This run uses the ASAP7 PDK with modified .lib files. The gates' delay, capacitance and power values were changed, so the results differ from those of the original ASAP7. The other PDK files (.lef, .gds, wire RC) are unchanged.

<file path="src/rtl/presents_collision_manager_if.sv">
`default_nettype none
// ============================================================================
// Module      : presents_collision_manager_if
// Description : Frame/sprite request inputs and collision result outputs of
//               the presents collision manager, bundled as one interface.
// Revision    : 1.0 - initial release
// ============================================================================
interface presents_collision_manager_if #(
  parameter int NUM_PRESENTS = 3,
  parameter int CNT_W        = 8
);
  logic                    startOfFrame;
  logic                    playerRequest;
  logic                    ropeRequest;
  logic [NUM_PRESENTS-1:0] presentRequest;
  logic                    clearCount;
  logic [NUM_PRESENTS-1:0] col_player_present;
  logic [NUM_PRESENTS-1:0] col_rope_present;
  logic                    anyCollision;
  logic [CNT_W-1:0]        collectCount;
  logic [NUM_PRESENTS-1:0] presentBlocked;

  // Video pipeline side: drives requests, observes results
  modport master (
    output startOfFrame, playerRequest, ropeRequest, presentRequest, clearCount,
    input  col_player_present, col_rope_present, anyCollision, collectCount,
           presentBlocked
  );

  // Collision manager side
  modport slave (
    input  startOfFrame, playerRequest, ropeRequest, presentRequest, clearCount,
    output col_player_present, col_rope_present, anyCollision, collectCount,
           presentBlocked
  );
endinterface
`default_nettype wire

</file>
<file path="src/rtl/presents_collision_manager.sv">
`default_nettype none
// ============================================================================
// Module      : presents_collision_manager
// Description : Per-present collision detection between player/rope sprites
//               and presents. Overlaps are latched during a frame, reported
//               once at the frame boundary (player wins over rope), then the
//               present is ignored for HOLDOFF_FRAMES frames. Reported
//               collisions are accumulated in a saturating counter.
// Revision    : 1.0 - initial release
// ============================================================================
module presents_collision_manager #(
  parameter int NUM_PRESENTS   = 3,
  parameter int HOLDOFF_FRAMES = 30,
  parameter int CNT_W          = 8
) (
  input wire                            clk,
  input wire                            resetN,
  presents_collision_manager_if.slave   bus
);

  // Holdoff counter width: enough to hold HOLDOFF_FRAMES, never below 1 bit
  localparam int HCW = (HOLDOFF_FRAMES > 0) ? $clog2(HOLDOFF_FRAMES + 1) : 1;
  localparam logic [HCW-1:0] C_HOLD_LOAD = HCW'(HOLDOFF_FRAMES);
  localparam logic [HCW-1:0] C_HOLD_ONE  = HCW'(1);

  // Sum width covers the counter plus up to 2*16 pulses in one cycle
  localparam int SUM_W = CNT_W + 6;
  localparam logic [SUM_W-1:0] C_CNT_MAX = SUM_W'({CNT_W{1'b1}});

  typedef enum logic [0:0] {
    ST_IDLE    = 1'b0,
    ST_HOLDOFF = 1'b1
  } state_t;

  logic [NUM_PRESENTS-1:0] w_col_p;
  logic [NUM_PRESENTS-1:0] w_col_r;
  logic [NUM_PRESENTS-1:0] w_blocked;

  genvar gi;
  for (gi = 0; gi < NUM_PRESENTS; gi++) begin : g_chan
    state_t         r_state, w_state_nxt;
    logic [HCW-1:0] r_cnt, w_cnt_nxt;
    logic           r_hit_p, w_hit_p_nxt;
    logic           r_hit_r, w_hit_r_nxt;
    logic           r_pulse_p, w_pulse_p_nxt;
    logic           r_pulse_r, w_pulse_r_nxt;
    logic           w_ov_p, w_ov_r;

    assign w_ov_p = bus.playerRequest & bus.presentRequest[gi];
    assign w_ov_r = bus.ropeRequest   & bus.presentRequest[gi];

    // Channel state, holdoff counter, sticky hit flags and pulse registers
    always_ff @(posedge clk or negedge resetN) begin
      if (!resetN) begin
        r_state   <= ST_IDLE;
        r_cnt     <= '0;
        r_hit_p   <= 1'b0;
        r_hit_r   <= 1'b0;
        r_pulse_p <= 1'b0;
        r_pulse_r <= 1'b0;
      end else begin
        r_state   <= w_state_nxt;
        r_cnt     <= w_cnt_nxt;
        r_hit_p   <= w_hit_p_nxt;
        r_hit_r   <= w_hit_r_nxt;
        r_pulse_p <= w_pulse_p_nxt;
        r_pulse_r <= w_pulse_r_nxt;
      end
    end

    // Frame-boundary evaluation, holdoff countdown and overlap latching
    always_comb begin
      w_state_nxt   = r_state;
      w_cnt_nxt     = r_cnt;
      w_hit_p_nxt   = r_hit_p;
      w_hit_r_nxt   = r_hit_r;
      w_pulse_p_nxt = 1'b0;
      w_pulse_r_nxt = 1'b0;

      if (bus.startOfFrame) begin
        w_hit_p_nxt = 1'b0;
        w_hit_r_nxt = 1'b0;
        if (r_state == ST_IDLE) begin
          // Player takes priority when both sprites touched this present
          if (r_hit_p) begin
            w_pulse_p_nxt = 1'b1;
          end else if (r_hit_r) begin
            w_pulse_r_nxt = 1'b1;
          end
          // A zero holdoff keeps the channel permanently in IDLE
          if ((r_hit_p || r_hit_r) && (HOLDOFF_FRAMES != 0)) begin
            w_state_nxt = ST_HOLDOFF;
            w_cnt_nxt   = C_HOLD_LOAD;
          end
        end else begin
          if (r_cnt <= C_HOLD_ONE) begin
            w_state_nxt = ST_IDLE;
            w_cnt_nxt   = '0;
          end else begin
            w_cnt_nxt   = r_cnt - C_HOLD_ONE;
          end
        end
      end

      // Overlaps only count while the channel will be IDLE; an overlap on the
      // boundary cycle belongs to the new frame, hence applied after clearing
      if (w_state_nxt == ST_IDLE) begin
        if (w_ov_p) w_hit_p_nxt = 1'b1;
        if (w_ov_r) w_hit_r_nxt = 1'b1;
      end
    end

    assign w_col_p[gi]   = r_pulse_p;
    assign w_col_r[gi]   = r_pulse_r;
    assign w_blocked[gi] = (r_state == ST_HOLDOFF);
  end

  logic [SUM_W-1:0] w_hits;
  logic [SUM_W-1:0] w_sum;
  logic [CNT_W-1:0] r_count;

  // Number of pulses reported in the current cycle across both vectors
  always_comb begin
    w_hits = '0;
    for (int k = 0; k < NUM_PRESENTS; k++) begin
      w_hits = w_hits + SUM_W'(w_col_p[k]) + SUM_W'(w_col_r[k]);
    end
  end

  assign w_sum = SUM_W'(r_count) + w_hits;

  // Saturating collision counter; clear wins over the increment
  always_ff @(posedge clk or negedge resetN) begin
    if (!resetN) begin
      r_count <= '0;
    end else if (bus.clearCount) begin
      r_count <= '0;
    end else if (w_sum > C_CNT_MAX) begin
      r_count <= '1;
    end else begin
      r_count <= w_sum[CNT_W-1:0];
    end
  end

  // All outputs come straight from flops
  assign bus.col_player_present = w_col_p;
  assign bus.col_rope_present   = w_col_r;
  assign bus.anyCollision       = (|w_col_p) | (|w_col_r);
  assign bus.collectCount       = r_count;
  assign bus.presentBlocked     = w_blocked;

endmodule
`default_nettype wire

</file>
<file path="src/flat_wrapper.sv">
// flat-port wrapper written by rule: the top's interface ports become plain ports
module presents_collision_manager_flat 
#(
  parameter int NUM_PRESENTS   = 3,
  parameter int HOLDOFF_FRAMES = 30,
  parameter int CNT_W          = 8
)
  (clk, resetN, bus_startOfFrame, bus_playerRequest, bus_ropeRequest, bus_presentRequest, bus_clearCount, bus_col_player_present, bus_col_rope_present, bus_anyCollision, bus_collectCount, bus_presentBlocked);
  presents_collision_manager_if #(.NUM_PRESENTS(NUM_PRESENTS), .CNT_W(CNT_W)) bus_i ();
  input wire clk;
  input wire resetN;
  input wire logic [$bits(bus_i.startOfFrame)-1:0] bus_startOfFrame;
  input wire logic [$bits(bus_i.playerRequest)-1:0] bus_playerRequest;
  input wire logic [$bits(bus_i.ropeRequest)-1:0] bus_ropeRequest;
  input wire logic [$bits(bus_i.presentRequest)-1:0] bus_presentRequest;
  input wire logic [$bits(bus_i.clearCount)-1:0] bus_clearCount;
  output wire logic [$bits(bus_i.col_player_present)-1:0] bus_col_player_present;
  output wire logic [$bits(bus_i.col_rope_present)-1:0] bus_col_rope_present;
  output wire logic [$bits(bus_i.anyCollision)-1:0] bus_anyCollision;
  output wire logic [$bits(bus_i.collectCount)-1:0] bus_collectCount;
  output wire logic [$bits(bus_i.presentBlocked)-1:0] bus_presentBlocked;
  assign bus_i.startOfFrame = bus_startOfFrame;
  assign bus_i.playerRequest = bus_playerRequest;
  assign bus_i.ropeRequest = bus_ropeRequest;
  assign bus_i.presentRequest = bus_presentRequest;
  assign bus_i.clearCount = bus_clearCount;
  assign bus_col_player_present = bus_i.col_player_present;
  assign bus_col_rope_present = bus_i.col_rope_present;
  assign bus_anyCollision = bus_i.anyCollision;
  assign bus_collectCount = bus_i.collectCount;
  assign bus_presentBlocked = bus_i.presentBlocked;
  presents_collision_manager #(.NUM_PRESENTS(NUM_PRESENTS), .HOLDOFF_FRAMES(HOLDOFF_FRAMES), .CNT_W(CNT_W)) u_core (.clk(clk), .resetN(resetN), .bus(bus_i));
endmodule
</file>
<file path="config.mk">
export PLATFORM = asap7
export DESIGN_NAME = presents_collision_manager_flat
export DESIGN_NICKNAME = d
export VERILOG_FILES = /design/src/rtl/presents_collision_manager_if.sv /design/src/rtl/presents_collision_manager.sv /design/src/flat_wrapper.sv
export SDC_FILE = /design/constraint.sdc
export NUM_CORES = 1
export LEC_CHECK = 0
export BUFFER_PORTS_ARGS = -buffer_cell BUFx4_ASAP7_75t_R
export CORE_MARGIN = 1.5
export CORE_UTILIZATION = 35
export CORNER = TC
export CTS_BUF_LIST = BUFx8_ASAP7_75t_R
export DETAILED_ROUTE_END_ITERATION = 8
export PLACE_DENSITY = 0.66
export SYNTH_ARGS = -nofsm -noshare
export SYNTH_HDL_FRONTEND = slang
export SYNTH_SLANG_ARGS = --single-unit
export TC_NLDM_LIB_FILES = /design/modified/asap7sc7p5t_AO_RVT_TT_nldm_211120.lib /design/modified/asap7sc7p5t_INVBUF_RVT_TT_nldm_220122.lib /design/modified/asap7sc7p5t_OA_RVT_TT_nldm_211120.lib /design/modified/asap7sc7p5t_SIMPLE_RVT_TT_nldm_211120.lib /design/modified/asap7sc7p5t_SEQ_RVT_TT_nldm_220123.lib
</file>
<file path="constraint.sdc">
# times in ps, capacitances in fF
create_clock -name clk -period 510 [get_ports clk]
set_clock_uncertainty 15 [all_clocks]
set_input_delay 76.5 -clock clk [delete_from_list [all_inputs] [get_ports clk]]
set_output_delay 76.5 -clock clk [all_outputs]
set_load 1 [all_outputs]
</file>
<file path="asap7_excerpts/config.mk">
# Some lines of asap7/config.mk
# A value set with ?= is a default, which the design's own settings replace.
export DONT_USE_CELLS          = *x1p*_ASAP7* *xp*_ASAP7*
export DONT_USE_CELLS          += SDF* ICG*
export PLACE_DENSITY ?= 0.60
export MIN_ROUTING_LAYER       ?= M2
export MIN_CLK_ROUTING_LAYER   ?= M4
export MAX_ROUTING_LAYER       ?= M7
</file>
<file path="asap7_excerpts/tech.lef">
# Some lines of asap7/lef/asap7_tech_1x_201209.lef
LAYER M2
  TYPE ROUTING ;
  DIRECTION HORIZONTAL ;
  WIDTH 0.018 ;
  PITCH 0.045 0.036 ;
END M2
LAYER M3
  TYPE ROUTING ;
  DIRECTION VERTICAL ;
  PITCH 0.036 ;
  WIDTH 0.018 ;
END M3
LAYER M4
  TYPE ROUTING ;
  DIRECTION HORIZONTAL ;
  PITCH 0.048 ;
  WIDTH 0.024 ;
END M4
LAYER M5
  TYPE ROUTING ;
  DIRECTION VERTICAL ;
  PITCH 0.048 ;
  WIDTH 0.024 ;
END M5
LAYER M6
  TYPE ROUTING ;
  DIRECTION HORIZONTAL ;
  PITCH 0.064 ;
  WIDTH 0.032 ;
END M6
LAYER M7
  TYPE ROUTING ;
  DIRECTION VERTICAL ;
  PITCH 0.064 ;
  WIDTH 0.032 ;
  TYPE ROUTING ;
  DIRECTION VERTICAL ;
END M7
# Some lines of asap7/lef/asap7sc7p5t_28_R_1x_220121a.lef
SITE asap7sc7p5t
  CLASS CORE ;
  SIZE 0.054 BY 0.270 ;
END asap7sc7p5t
</file>
<file path="asap7_excerpts/setRC.tcl">
# Some lines of asap7/setRC.tcl
# Resistance in kohm and capacitance in fF, per um of wire. Final timing uses extracted values instead.
set_layer_rc -layer M2 -resistance 4.62311E-02 -capacitance 1.84542E-01
set_layer_rc -layer M3 -resistance 3.63251E-02 -capacitance 1.53955E-01
set_layer_rc -layer M4 -resistance 2.03083E-02 -capacitance 1.89434E-01
set_layer_rc -layer M5 -resistance 1.93005E-02 -capacitance 1.71593E-01
set_layer_rc -layer M6 -resistance 1.18619E-02 -capacitance 1.76146E-01
set_layer_rc -layer M7 -resistance 1.25311E-02 -capacitance 1.47030E-01
set_wire_rc -signal -resistance 3.23151E-02 -capacitance 1.73323E-01
set_wire_rc -clock -resistance 5.13971E-02 -capacitance 1.44549E-01
</file>
<file path="asap7_excerpts/modified/cells.lib">
/* Modified .lib (not the original ASAP7 values) */
/* An excerpt, not the whole library; the values are the modified ones that the flow read. It holds,
   for a selection of cell families, the type with the most total area after synthesis of the first
   run. Some cells of the worst setup path after synthesis of the first run are included. Some of
   that path's arcs have their delay table, with only the index points near the path's slews and
   loads. Where several tables fit an arc's edges, the slowest sets its delay; tables that set no
   delay on this path are left out. Further tables are examples, with their first few index points
   only. All files have the units and conditions of the first. Everything else is left out. */
/* /design/modified/asap7sc7p5t_AO_RVT_TT_nldm_211120.lib (modified) */
library (asap7sc7p5t_AO_RVT_TT_nldm_211120) {
  delay_model : table_lookup;
  capacitive_load_unit (1,ff);
  leakage_power_unit : "1pW";
  time_unit : "1ps";
  voltage_unit : "1V";
  nom_voltage : 0.7;
  lu_table_template (delay_template_7x7_x1) {
    variable_1 : input_net_transition;
    variable_2 : total_output_net_capacitance;
  }
  power_lut_template (power_template_7x7_x1) {
    variable_1 : input_transition_time;
    variable_2 : total_output_net_capacitance;
  }
  cell (AO21x1_ASAP7_75t_R) {
    area : 0.08748;
    leakage_power () {
      value : 63.0932;
    }
    pin (Y) {
      direction : output;
      function : "(A1 * A2) + (B)";
      max_capacitance : 46.08;
      internal_power () {
        related_pin : "B";
        when : "(!A1 * !A2)";
        rise_power (power_template_7x7_x1) {
          index_1 ("5, 10");
          index_2 ("0.72, 1.44, 2.88");
          values ( \
            "0.0950077, 0.0988184, 0.101938", \
            "0.0910973, 0.0946928, 0.0979273" \
          );
        }
      }
    }
    pin (A1) {
      direction : input;
      capacitance : 0.700592;
    }
    pin (A2) {
      direction : input;
      capacitance : 0.718225;
    }
    pin (B) {
      direction : input;
      capacitance : 0.719129;
    }
  }
  cell (AO221x1_ASAP7_75t_R) {
    area : 0.1458;
    pin (Y) {
      direction : output;
      function : "(A1 * A2) + (B1 * B2) + (C)";
      max_capacitance : 46.08;
      timing () {
        related_pin : "A1";
        timing_sense : positive_unate;
        timing_type : combinational;
        when : "(A2 * !B1 * !B2 * !C)";
        cell_rise (delay_template_7x7_x1) {
          index_1 ("10, 20");
          index_2 ("1.44, 2.88");
          values ( \
            "25.6785, 30.9638", \
            "28.3205, 33.5914" \
          );
        }
      }
    }
    pin (A1) {
      direction : input;
      capacitance : 0.594607;
    }
    pin (A2) {
      direction : input;
      capacitance : 0.551384;
    }
    pin (B1) {
      direction : input;
      capacitance : 0.652473;
    }
    pin (B2) {
      direction : input;
      capacitance : 0.611042;
    }
    pin (C) {
      direction : input;
      capacitance : 0.606889;
    }
  }
}
/* /design/modified/asap7sc7p5t_INVBUF_RVT_TT_nldm_220122.lib (modified) */
library (asap7sc7p5t_INVBUF_RVT_TT_nldm_211120) {
  lu_table_template (delay_template_7x7_x1) {
    variable_1 : input_net_transition;
    variable_2 : total_output_net_capacitance;
  }
  cell (BUFx2_ASAP7_75t_R) {
    area : 0.0729;
    leakage_power () {
      value : 53.2061;
    }
    pin (Y) {
      direction : output;
      function : "A";
      max_capacitance : 92.16;
      timing () {
        related_pin : "A";
        timing_sense : positive_unate;
        timing_type : combinational;
        cell_rise (delay_template_7x7_x1) {
          index_1 ("5, 10, 20");
          index_2 ("1.44, 2.88");
          values ( \
            "11.3118, 13.5265", \
            "12.4992, 14.6674", \
            "14.6571, 16.8399" \
          );
        }
      }
    }
    pin (A) {
      direction : input;
      capacitance : 0.673192;
    }
  }
  cell (INVx1_ASAP7_75t_R) {
    area : 0.04374;
    leakage_power () {
      value : 18.9288;
    }
    pin (Y) {
      direction : output;
      function : "!A";
      max_capacitance : 46.08;
    }
    pin (A) {
      direction : input;
      capacitance : 0.743914;
    }
  }
  cell (INVx2_ASAP7_75t_R) {
    area : 0.05832;
    pin (Y) {
      direction : output;
      function : "!A";
      max_capacitance : 92.16;
      timing () {
        related_pin : "A";
        timing_sense : negative_unate;
        timing_type : combinational;
        cell_fall (delay_template_7x7_x1) {
          index_1 ("10, 20");
          index_2 ("2.88, 5.76, 11.52");
          values ( \
            "8.75704, 12.9132, 21.2567", \
            "11.5499, 16.115, 24.4119" \
          );
        }
      }
    }
    pin (A) {
      direction : input;
      capacitance : 1.43137;
    }
  }
}
/* /design/modified/asap7sc7p5t_OA_RVT_TT_nldm_211120.lib (modified) */
library (asap7sc7p5t_OA_RVT_TT_nldm_211120) {
  lu_table_template (delay_template_7x7_x1) {
    variable_1 : input_net_transition;
    variable_2 : total_output_net_capacitance;
  }
  power_lut_template (power_template_7x7_x1) {
    variable_1 : input_transition_time;
    variable_2 : total_output_net_capacitance;
  }
  cell (OA211x2_ASAP7_75t_R) {
    area : 0.11664;
    pin (Y) {
      direction : output;
      function : "(A1 * B * C) + (A2 * B * C)";
      max_capacitance : 92.16;
      timing () {
        related_pin : "B";
        timing_sense : positive_unate;
        timing_type : combinational;
        when : "(A1 * A2 * C)";
        cell_fall (delay_template_7x7_x1) {
          index_1 ("10, 20");
          index_2 ("1.44, 2.88");
          values ( \
            "24.6797, 27.3883", \
            "26.891, 29.5865" \
          );
        }
      }
    }
    pin (A1) {
      direction : input;
      capacitance : 0.561306;
    }
    pin (A2) {
      direction : input;
      capacitance : 0.594444;
    }
    pin (B) {
      direction : input;
      capacitance : 0.452884;
    }
    pin (C) {
      direction : input;
      capacitance : 0.465122;
    }
  }
  cell (OAI21x1_ASAP7_75t_R) {
    area : 0.11664;
    leakage_power () {
      value : 81.2493;
    }
    pin (Y) {
      direction : output;
      function : "(!A1 * !A2) + (!B)";
      max_capacitance : 46.08;
      internal_power () {
        related_pin : "B";
        when : "(!A1 * A2)";
        rise_power (power_template_7x7_x1) {
          index_1 ("5, 10, 20");
          index_2 ("0.72, 1.44");
          values ( \
            "0.285613, 0.288681", \
            "0.277294, 0.28285", \
            "0.273679, 0.275302" \
          );
        }
      }
    }
    pin (A1) {
      direction : input;
      capacitance : 1.27926;
    }
    pin (A2) {
      direction : input;
      capacitance : 1.09537;
    }
    pin (B) {
      direction : input;
      capacitance : 1.43829;
    }
  }
}
/* /design/modified/asap7sc7p5t_SIMPLE_RVT_TT_nldm_211120.lib (modified) */
library (asap7sc7p5t_SIMPLE_RVT_TT_nldm_211120) {
  lu_table_template (delay_template_7x7_x1) {
    variable_1 : input_net_transition;
    variable_2 : total_output_net_capacitance;
  }
  cell (AND3x1_ASAP7_75t_R) {
    area : 0.08748;
    leakage_power () {
      value : 62.4712;
    }
    pin (Y) {
      direction : output;
      function : "(A * B * C)";
      max_capacitance : 46.08;
      timing () {
        related_pin : "A";
        timing_sense : positive_unate;
        timing_type : combinational;
        cell_rise (delay_template_7x7_x1) {
          index_1 ("5, 10, 20");
          index_2 ("0.72, 1.44");
          values ( \
            "13.361, 15.6682", \
            "14.1514, 16.4875", \
            "15.8997, 18.1687" \
          );
        }
      }
    }
    pin (A) {
      direction : input;
      capacitance : 0.813862;
    }
    pin (B) {
      direction : input;
      capacitance : 0.763161;
    }
    pin (C) {
      direction : input;
      capacitance : 0.76216;
    }
  }
  cell (FAx1_ASAP7_75t_R) {
    area : 0.20412;
    leakage_power () {
      value : 112.46;
    }
    pin (CON) {
      direction : output;
      function : "(!A * !B) + (!A * !CI) + (!B * !CI)";
      max_capacitance : 46.08;
      timing () {
        related_pin : "A";
        timing_sense : negative_unate;
        timing_type : combinational;
        when : "(B * !CI)";
        cell_rise (delay_template_7x7_x1) {
          index_1 ("5, 10, 20");
          index_2 ("1.44, 2.88, 5.76");
          values ( \
            "27.6417, 40.1121, 64.9312", \
            "29.4818, 41.9368, 66.8009", \
            "32.6593, 45.164, 70.0519" \
          );
        }
      }
    }
    pin (SN) {
      direction : output;
      function : "(A * B * !CI) + (A * !B * CI) + (!A * B * CI) + (!A * !B * !CI)";
      max_capacitance : 46.08;
    }
    pin (A) {
      direction : input;
      capacitance : 2.02793;
    }
    pin (B) {
      direction : input;
      capacitance : 2.21635;
    }
    pin (CI) {
      direction : input;
      capacitance : 1.65885;
    }
  }
  cell (NAND2x1_ASAP7_75t_R) {
    area : 0.08748;
    leakage_power () {
      value : 43.793;
    }
    pin (Y) {
      direction : output;
      function : "(!A) + (!B)";
      max_capacitance : 46.08;
      timing () {
        related_pin : "A";
        timing_sense : negative_unate;
        timing_type : combinational;
        cell_rise (delay_template_7x7_x1) {
          index_1 ("40, 80");
          index_2 ("1.44, 2.88");
          values ( \
            "28.1055, 35.6812", \
            "38.6807, 48.7868" \
          );
        }
      }
    }
    pin (A) {
      direction : input;
      capacitance : 1.03969;
    }
    pin (B) {
      direction : input;
      capacitance : 1.03985;
    }
  }
  cell (NOR2x1_ASAP7_75t_R) {
    area : 0.08748;
    leakage_power () {
      value : 64.009;
    }
    pin (Y) {
      direction : output;
      function : "(!A * !B)";
      max_capacitance : 46.08;
      timing () {
        related_pin : "A";
        timing_sense : negative_unate;
        timing_type : combinational;
        cell_rise (delay_template_7x7_x1) {
          index_1 ("5, 10, 20");
          index_2 ("0.72, 1.44");
          values ( \
            "6.7422, 8.78036", \
            "7.83449, 9.88874", \
            "9.56874, 11.8546" \
          );
        }
      }
    }
    pin (A) {
      direction : input;
      capacitance : 1.01137;
    }
    pin (B) {
      direction : input;
      capacitance : 1.02735;
    }
  }
  cell (OR3x1_ASAP7_75t_R) {
    area : 0.08748;
    leakage_power () {
      value : 77.0535;
    }
    pin (Y) {
      direction : output;
      function : "(A) + (B) + (C)";
      max_capacitance : 46.08;
    }
    pin (A) {
      direction : input;
      capacitance : 0.615169;
    }
    pin (B) {
      direction : input;
      capacitance : 0.575184;
    }
    pin (C) {
      direction : input;
      capacitance : 0.575482;
    }
  }
  cell (OR5x1_ASAP7_75t_R) {
    area : 0.11664;
    pin (Y) {
      direction : output;
      function : "(A) + (B) + (C) + (D) + (E)";
      max_capacitance : 46.08;
      timing () {
        related_pin : "C";
        timing_sense : positive_unate;
        timing_type : combinational;
        cell_fall (delay_template_7x7_x1) {
          index_1 ("10, 20");
          index_2 ("0.72, 1.44");
          values ( \
            "35.3054, 38.9235", \
            "36.9294, 40.559" \
          );
        }
      }
    }
    pin (A) {
      direction : input;
      capacitance : 0.537327;
    }
    pin (B) {
      direction : input;
      capacitance : 0.488454;
    }
    pin (C) {
      direction : input;
      capacitance : 0.486726;
    }
    pin (D) {
      direction : input;
      capacitance : 0.487381;
    }
    pin (E) {
      direction : input;
      capacitance : 0.526182;
    }
  }
  cell (TIEHIx1_ASAP7_75t_R) {
    area : 0.04374;
    leakage_power () {
      value : 0.613783;
    }
    pin (H) {
      direction : output;
      function : "1";
    }
  }
  cell (XNOR2x2_ASAP7_75t_R) {
    area : 0.16038;
    leakage_power () {
      value : 158.48;
    }
    pin (Y) {
      direction : output;
      function : "(A * B) + (!A * !B)";
      max_capacitance : 92.16;
      timing () {
        related_pin : "B";
        timing_sense : negative_unate;
        timing_type : combinational;
        when : "!A";
        cell_fall (delay_template_7x7_x1) {
          index_1 ("40, 80, 160");
          index_2 ("1.44, 2.88");
          values ( \
            "34.9943, 38.0155", \
            "39.6666, 42.666", \
            "46.2319, 49.2425" \
          );
        }
      }
    }
    pin (A) {
      direction : input;
      capacitance : 1.12828;
    }
    pin (B) {
      direction : input;
      capacitance : 1.0908;
    }
  }
}
/* /design/modified/asap7sc7p5t_SEQ_RVT_TT_nldm_220123.lib (modified) */
library (asap7sc7p5t_SEQ_RVT_TT_nldm_220123) {
  lu_table_template (delay_template_7x7) {
    variable_1 : input_net_transition;
    variable_2 : total_output_net_capacitance;
  }
  power_lut_template (passive_power_template_7x1) {
    variable_1 : input_transition_time;
  }
  cell (DFFASRHQNx1_ASAP7_75t_R) {
    area : 0.37908;
    leakage_power () {
      value : 126.964;
    }
    pin (QN) {
      direction : output;
      function : "IQN";
      max_capacitance : 46.08;
      timing () {
        related_pin : "CLK";
        timing_sense : non_unate;
        timing_type : rising_edge;
        cell_rise (delay_template_7x7) {
          index_1 ("5, 10, 20");
          index_2 ("5.76, 11.52, 23.04");
          values ( \
            "64.8691, 84.7773, 122.501", \
            "66.2875, 86.1959, 123.918", \
            "69.0415, 88.9667, 126.561" \
          );
        }
      }
    }
    pin (CLK) {
      direction : input;
      capacitance : 0.449012;
      internal_power () {
        when : "(!D * !RESETN * !SETN * !QN)";
        rise_power (passive_power_template_7x1) {
          index_1 ("5, 10, 20");
          values ( \
            "0.245653, 0.242979, 0.23849" \
          );
        }
      }
    }
    pin (D) {
      direction : input;
      capacitance : 0.544829;
    }
    pin (RESETN) {
      direction : input;
      capacitance : 0.717596;
    }
    pin (SETN) {
      direction : input;
      capacitance : 1.04707;
    }
    ff (IQN,IQNN) {
      clear : "!SETN";
      clocked_on : "CLK";
      next_state : "!D";
      preset : "!RESETN";
    }
  }
}
</file>
The following results are with the modified .lib, not the original.
Cells and area after synthesis of the first run, for the excerpt's cell types
{ "synth_cell_usage": {"columns": ["lib_cell", "count", "total_area_um2"], "rows": [
  ["DFFASRHQNx1", 38, 14.405],
  ["OAI21x1", 14, 1.633],
  ["AO21x1", 18, 1.575],
  ["INVx1", 35, 1.531],
  ["AND3x1", 13, 1.137],
  ["BUFx2", 14, 1.021],
  ["NOR2x1", 9, 0.787],
  ["XNOR2x2", 4, 0.642],
  ["FAx1", 3, 0.612],
  ["OA211x2", 5, 0.583],
  ["NAND2x1", 6, 0.525],
  ["OR3x1", 6, 0.525],
  ["AO221x1", 1, 0.146],
  ["INVx2", 2, 0.117],
  ["OR5x1", 1, 0.117],
  ["TIEHIx1", 1, 0.044],
  ["other types (15)", 52, 6.211],
  ["all cells", 222, 31.609]
]} }

Slew, load and delay along the worst setup path after synthesis of the first run
OpenSTA, ideal clock, no wires.
{ "synth_path_start": {"kind": "register to register", "launch_clock_arrival_ps": 0.0} }
{ "synth_arcs": {"columns": ["lib_cell", "arc", "edge_in_out", "input_slew_ps", "output_load_fF", "arc_delay_ps"], "rows": [
  ["DFFASRHQNx1", "CLK -> QN", "rise -> rise", 0.0, 5.95, 64.1],
  ["XNOR2x2", "B -> Y", "rise -> fall", 53.2, 2.03, 37.8],
  ["FAx1", "A -> CON", "fall -> rise", 12.0, 3.08, 44.3],
  ["FAx1", "CON -> SN", "rise -> fall", 81.2, 0.74, 26.6],
  ["INVx1", "A -> Y", "fall -> rise", 33.5, 2.22, 20.2],
  ["FAx1", "B -> SN", "rise -> fall", 24.4, 2.13, 76.3],
  ["NAND2x1", "A -> Y", "fall -> rise", 56.8, 2.37, 38.1],
  ["FAx1", "CI -> CON", "rise -> fall", 42.1, 2.81, 42.2],
  ["INVx1", "A -> Y", "fall -> rise", 56.4, 0.59, 15.0],
  ["AO221x1", "A1 -> Y", "rise -> rise", 17.0, 1.78, 28.8],
  ["AO211x2", "A2 -> Y", "rise -> rise", 18.5, 1.43, 24.4],
  ["INVx2", "A -> Y", "rise -> fall", 11.0, 4.27, 11.1],
  ["OR5x1", "C -> Y", "fall -> fall", 14.5, 0.45, 34.7],
  ["OA211x2", "B -> Y", "fall -> fall", 11.4, 0.54, 23.3]
]} }
{ "synth_capture": {"arrival_time_ps": 486.8, "required_ps": 488.2, "slack_ps": 1.4} }

The following results are with the modified .lib, not the original.
==> metrics.txt, run 1 <==
I/O Pins=27; Seq/Total Area, Yosys=45.6%; fin util=43.6%; Initial Util=36.4%; Avg Inst Size Synth=0.142 um^2; startpoint types=flip-flop; Synth-to-Final Area Change=19.7%; internal power=146 uW; Psw=102 uW; DR iter-0 viols=61; Rel. slew slack=70.3%; Worst EP required=512 ps; number of nets in the layout=291; number of vias in the routed layout=2,061; clock root buffer=BUFx8; Clock H-tree levels=2; clock-pin slew on the worst setup and hold paths=10 ps; WP data arrival=483 ps; most frequent cell on the critical path=FAx1; sequential power share=48.8%; flops & latches, synth=38; Pwr Total=247 uW; top cell type's share of synthesized area=45.6%; Static Leakage=0.0135 uW; Storage cell area=14.4 um^2; critical path class=reg -> reg; footprint of the multi-input gates=14.3 um^2; Die Height=12.5 um; clock insertion delay at the later pin of the skew report=31 ps; final hold viol count=0; Die ar.=156 um^2; async set or reset register ratio after synthesis=100%; CP Capture Type=flip-flop; Setup-failing EPs final=0; ys flop type=DFFASRHQNx1; PortBufs=26; RSZ-0062 raised after global routing=no; Routed Antenna Nets=0; Combinational Power Share=31.2%; Inserted Clock Buffers=5; Worst Path Buf+Inv=3; Max IR drop VDD=1430 uV; Max-cap violations=0; chain of cells forming the critical path=XNOR2x2, FAx1, INVx1, FAx1, BUFx3, NAND2x1, FAx1, INVx1, AO221x1, AO21x1, OR3x1, NAND2x1, AND3x2; Cells after Synth=222; total gr overflow=0; Std-Cell Rows=34; core area=86.8 um^2; DRC=0; worst hold path type=in -> async; Fillers=456; aggregate global-route resource usage=4.32%; Clock power frac=20.1%; clk sink count=38; critical path's slowest cell=FAx1; die width=12.5 um; final WL=528 um; Synth area leaders=DFFASRHQNx1, OAI21x1, AO21x1, INVx1, AOI21x1; # diodes=0; delay-heaviest family, CP=adder cells; pin count of the biggest net entering global routing=39; leading area contributor after synthesis=DFFASRHQNx1; status=finished, final reports clean; fin crit share=94.2%; cts hold-fix bufs=0; Finished Layout Cells=347; fin. max-slew vios=0; Via density=5.94; CTS tree=done; Synth Cell Area=31.6 um^2; HPWL Detailed=401 um; power per cell area=6540 nW/um^2; slowest stage delay, CP=74 ps; most common cell in the synthesized netlist=DFFASRHQNx1; Yosys cell types=31; vias in the first global route=1,902; drt pass-1 iters=4; Synthesis Warnings=1; share of layout cells above drive strength 1=22.9%; worst-path fanout max=3; placed cell count=339; maximum clock rate=2080 MHz; worst-margin pin slew=94.9 ps; first-pass GRT wire length=874 um; Period minus WS final=480 ps; Routed wire per std cell=1.52 um; clk buf depth=2; commonest cells in the netlist=DFFASRHQNx1, INVx1, AO21x1; Sw Ratio=41.1%; RePlAce Congestion=0.535
area by class of cell:
| cell class | instances | area share [%] |
|---|---|---|
| clock inverter | 2 | 0.231 |
| tap | 68 | 5.24 |
| tie | 38 | 4.39 |
| sequential | 38 | 38.1 |
| timing repair buffer | 29 | 7.71 |
| clock buffer | 5 | 2.31 |
| multi-input combinational | 130 | 37.7 |
| inverter | 37 | 4.35 |
per-layer routing:
metal,wire (um),vias up,global-route usage [%]
M3,250,99,8.23
M6,0,0,0
M7,0,-,0
M2,217,1145,9.98
M5,13,0,1.02
M1,-,803,-
M4,47,14,1.88
power groups by stage:
| stage | logic, uW | registers [uW] | clock network [uW] |
|---|---|---|---|
| floorplan | 69.3 | 115 | 0 |
| global placement | 75.0 | 121 | 0 |
| detailed placement | 76.1 | 122 | 0 |
| CTS | 77.5 | 121 | 51.1 |
| global route | 82.0 | 122 | 54.0 |
| finish | 77.1 | 121 | 49.6 |
worst paths after layout:
| kind | from | endpoint | slack (ps) | depth (start not counted) |
|---|---|---|---|---|
| worst max-delay path | u_core.g_chan[0].r_pulse_p$_DFF_PN0_ | u_core.bus.collectCount[6]$_DFF_PN0_ | 30 | 13 |
| worst min-delay path | resetN | u_core.bus.collectCount[5]$_DFF_PN0_ | 35 | 1 |
| worst max register to register | u_core.g_chan[0].r_pulse_p$_DFF_PN0_ | u_core.bus.collectCount[6]$_DFF_PN0_ | 30 | 13 |
| worst min register to register | u_core.g_chan[0].r_cnt[2]$_DFFE_PN0P_ | u_core.g_chan[0].r_cnt[2]$_DFFE_PN0P_ | 35 | 1 |
| max in group asynchronous | resetN | u_core.g_chan[1].r_cnt[2]$_DFFE_PN0P_ | 422 | 1 |
| min in group clk | u_core.g_chan[0].r_cnt[2]$_DFFE_PN0P_ | u_core.g_chan[0].r_cnt[2]$_DFFE_PN0P_ | 35 | 1 |
what timing repair did:
item	4_1_cts	5_1_grt
endpoints found under the setup margin	1	0
setup buffers	1	0
resized for setup	0	0
per-stage QoR:
step / hold slack, ps / instance area, um^2 / worst slack [ps] / setup TNS (ps)
after global placement: 34.6 / 36.8 / 6.94 / 0
after CTS: 34.7 / 37.8 / 30.5 / 0
after floorplan: 32.6 / 33.2 / 1.37 / 0
after detailed placement: 34.6 / 36.8 / -0.755 / -0.755
after global routing: 36.3 / 37.8 / 11.6 / 0
final: 34.9 / 37.8 / 29.7 / 0
registers in the layout, summed over array words and instances (netlist names):
signal,flops
u_core.g_chan.r_cnt,15
u_core.bus.collectCount,8
u_core.g_chan.r_hit_p,3
u_core.g_chan.r_hit_r,3
u_core.g_chan.r_pulse_p,3
u_core.g_chan.r_pulse_r,3
u_core.g_chan.r_state,3
kinds of logic (layout without fill, tap and decap cells):
group	count (synthesis)	count (layout)	synth area share, %
buffers and inverters	53	73	9.18
XOR/XNOR	9	9	4.70
other	1	38	0.138
flip-flops	38	38	45.6
AND/OR/NAND/NOR	53	53	15.3
adder cells (fa/ha/maj)	3	3	1.94
AO/OA/AOI/OAI	65	65	23.2
cells in the final DEF, fill, tap and decap left out, types with 5 or more instances in the layout:
cell,Yosys,final
DFFASRHQNx1,38,38
TIEHIx1,1,38
INVx1,35,37
BUFx4,0,26
AO21x1,18,18
OAI21x1,14,14
AND3x1,13,13
AOI21x1,10,10
NOR2x1,9,9
OA21x2,8,8
AND4x1,7,7
NAND2x1,6,6
OR3x1,6,6
AO22x1,6,6
OA211x2,5,5
AND2x2,5,5
BUFx8,0,5
(Power assumes the default switching activity.)
==> inputs of run 2 (changes only) <==
- CORE_UTILIZATION: 35 -> 50
- PLACE_DENSITY: 0.66 -> 0.84
The following results are with the modified .lib, not the original.
==> metrics.txt, run 2 (same netlist as run 1, synthesis figures left out) <==
status=finished, final reports clean (unchanged); delay-heaviest family, CP=adder cells (unchanged); PortBufs=26 (unchanged); Std-Cell Rows=29 (was 34); critical path class=reg -> reg (unchanged); Routed Antenna Nets=0 (unchanged); Largest register FFs=15 (unchanged); WP data arrival=493 ps (was 483 ps); vias in the first global route=2,003 (was 1,902); power per cell area=6610 nW/um^2 (was 6540 nW/um^2); Rel. slew slack=70.8% (was 70.3%); clock-pin slew on the worst setup and hold paths=10 ps (about the same); setup TNS after final layout=0 ps (unchanged); number of nets in the layout=291 (unchanged); Inserted Clock Buffers=5 (unchanged); first-pass GRT wire length=864 um (was 874 um); clk buf depth=2 (unchanged); RePlAce Congestion=0.570 (was 0.535); Period minus WS final=491 ps (was 480 ps); Synth-to-Final Area Change=19.0% (was 19.7%); core area=62.2 um^2 (was 86.8 um^2); pin count of the biggest net entering global routing=39 (unchanged); CP Capture Type=flip-flop (unchanged); Setup-failing EPs final=0 (unchanged); Initial Util=50.9% (was 36.4%); Via density=6.27 (was 5.94); total gr overflow=0 (unchanged); drt pass-1 iters=4 (unchanged); clk sink count=38 (unchanged); Worst EP required=512 ps (about the same); Die ar.=120 um^2 (was 156 um^2); most frequent cells in the layout=DFFASRHQNx1, TIEHIx1, INVx1, BUFx4, AO21x1 (unchanged); number of vias in the routed layout=2,120 (was 2,061); worst-path fanout max=3 (unchanged); slowest stage delay, CP=77 ps (was 74 ps); Most flops, register=u_core.g_chan.r_cnt (unchanged); maximum clock rate=2040 MHz (was 2080 MHz); HPWL Detailed=394 um (was 401 um); # diodes=0 (unchanged); fin util=60.5% (was 43.6%); Routed wire per std cell=1.52 um (about the same); critical path's slowest cell=FAx1 (unchanged); RSZ-0062 raised after global routing=no (unchanged); Worst Path Buf+Inv=3 (unchanged); DRC=0 (unchanged); fin. max-slew vios=0 (unchanged); most frequent cell on the critical path=FAx1 (unchanged); final hold viol count=0 (unchanged); CTS tree=done (unchanged); I/O Pins=27 (unchanged); chain of cells forming the critical path=XNOR2x2, FAx1, INVx1, FAx1, BUFx3, NAND2x1, FAx1, INVx1, AO221x1, AO21x1, OR3x1, NAND2x1, AND3x2 (unchanged); Static Leakage=0.0136 uW (was 0.0135 uW); die width=11.0 um (was 12.5 um); Pwr Total=248 uW (was 247 uW); DR iter-0 viols=36 (was 61); final worst slack=18.6 ps (was 29.7 ps); fin crit share=96.4% (was 94.2%); pre-CTS setup slack=-10.2 ps (was -0.755 ps); startpoint types=flip-flop (unchanged); clock insertion delay at the later pin of the skew report=31 ps (about the same); Max IR drop VDD=1910 uV (was 1430 uV); worst hold path type=reg -> reg (was in -> async); cts hold-fix bufs=0 (unchanged); Die Height=11.0 um (was 12.5 um); worst-margin pin slew=93.3 ps (was 94.9 ps); Max-cap violations=0 (unchanged); aggregate global-route resource usage=5.34% (was 4.32%); final WL=513 um (was 528 um); clock root buffer=BUFx8 (unchanged); Clock H-tree levels=2 (unchanged); share of layout cells above drive strength 1=23.2% (was 22.9%)
-- run 2: cell count changes in the layout (fill, tap and decap cells not counted) --
cell / previous run / this run
INVx2: 2 / 3
-- run 2: worst paths after layout --
path | start | end | slack, ps | cells after the start
worst min-delay path | u_core.g_chan[0].r_cnt[2]$_DFFE_PN0P_ | u_core.g_chan[0].r_cnt[2]$_DFFE_PN0P_ | 35 | 1
min in group asynchronous | resetN | u_core.bus.collectCount[6]$_DFF_PN0_ | 35 | 1
worst min register to register | u_core.g_chan[0].r_cnt[2]$_DFFE_PN0P_ | u_core.g_chan[0].r_cnt[2]$_DFFE_PN0P_ | 35 | 1
worst max-delay path | u_core.g_chan[0].r_pulse_p$_DFF_PN0_ | u_core.bus.collectCount[6]$_DFF_PN0_ | 19 | 13
max in group asynchronous | resetN | u_core.g_chan[1].r_cnt[0]$_DFFE_PN0P_ | 423 | 1
worst max register to register | u_core.g_chan[0].r_pulse_p$_DFF_PN0_ | u_core.bus.collectCount[6]$_DFF_PN0_ | 19 | 13
-- run 2: final cells by class --
type | count | area, um^2
fillers | 327 | 24.6
flip-flops and latches | 38 | 14.4
multi-input cells | 130 | 14.3
repair buffers | 29 | 2.92
well taps | 58 | 1.69
tie cells | 38 | 1.66
inverters | 37 | 1.65
clock buffers | 5 | 0.875
clock inverters | 3 | 0.146
-- run 2: per-stage QoR --
| stage | cell area [um^2] | cells | hold slack (ps) |
|---|---|---|---|
| after floorplan | 33.2 | 259 | 32.6 |
| after global placement | 36.5 | 329 | 34.9 |
| after detailed placement | 36.5 | 329 | 34.6 |
| after CTS | 37.6 | 338 | 34.7 |
| after global routing | 37.6 | 338 | 36.2 |
| final | 37.6 | 338 | 35.0 |
-- run 2: power breakdown --
part / internal, uW / leakage (uW) / total (uW) / switching (uW)
Combinational: 34.9 / 0.0103 / 77.0 / 42.1
Sequential: 90.1 / 0.00280 / 121 / 30.7
Clock: 21.3 / 0.000503 / 50.7 / 29.3
Total: 146 / 0.0136 / 248 / 102
-- run 2: timing repair --
action	CTS	global route
setup buffers	1	0
endpoints found under the setup margin	1	0
gates resized for setup	0	0
-- run 2: layer usage --
metal,track usage (%),up-vias,routed length [um]
M5,1.57,0,12
M6,0,0,0
M7,0,-,0
M1,-,803,-
M4,2.02,17,38
M2,11.7,1195,196
M3,10.7,105,266
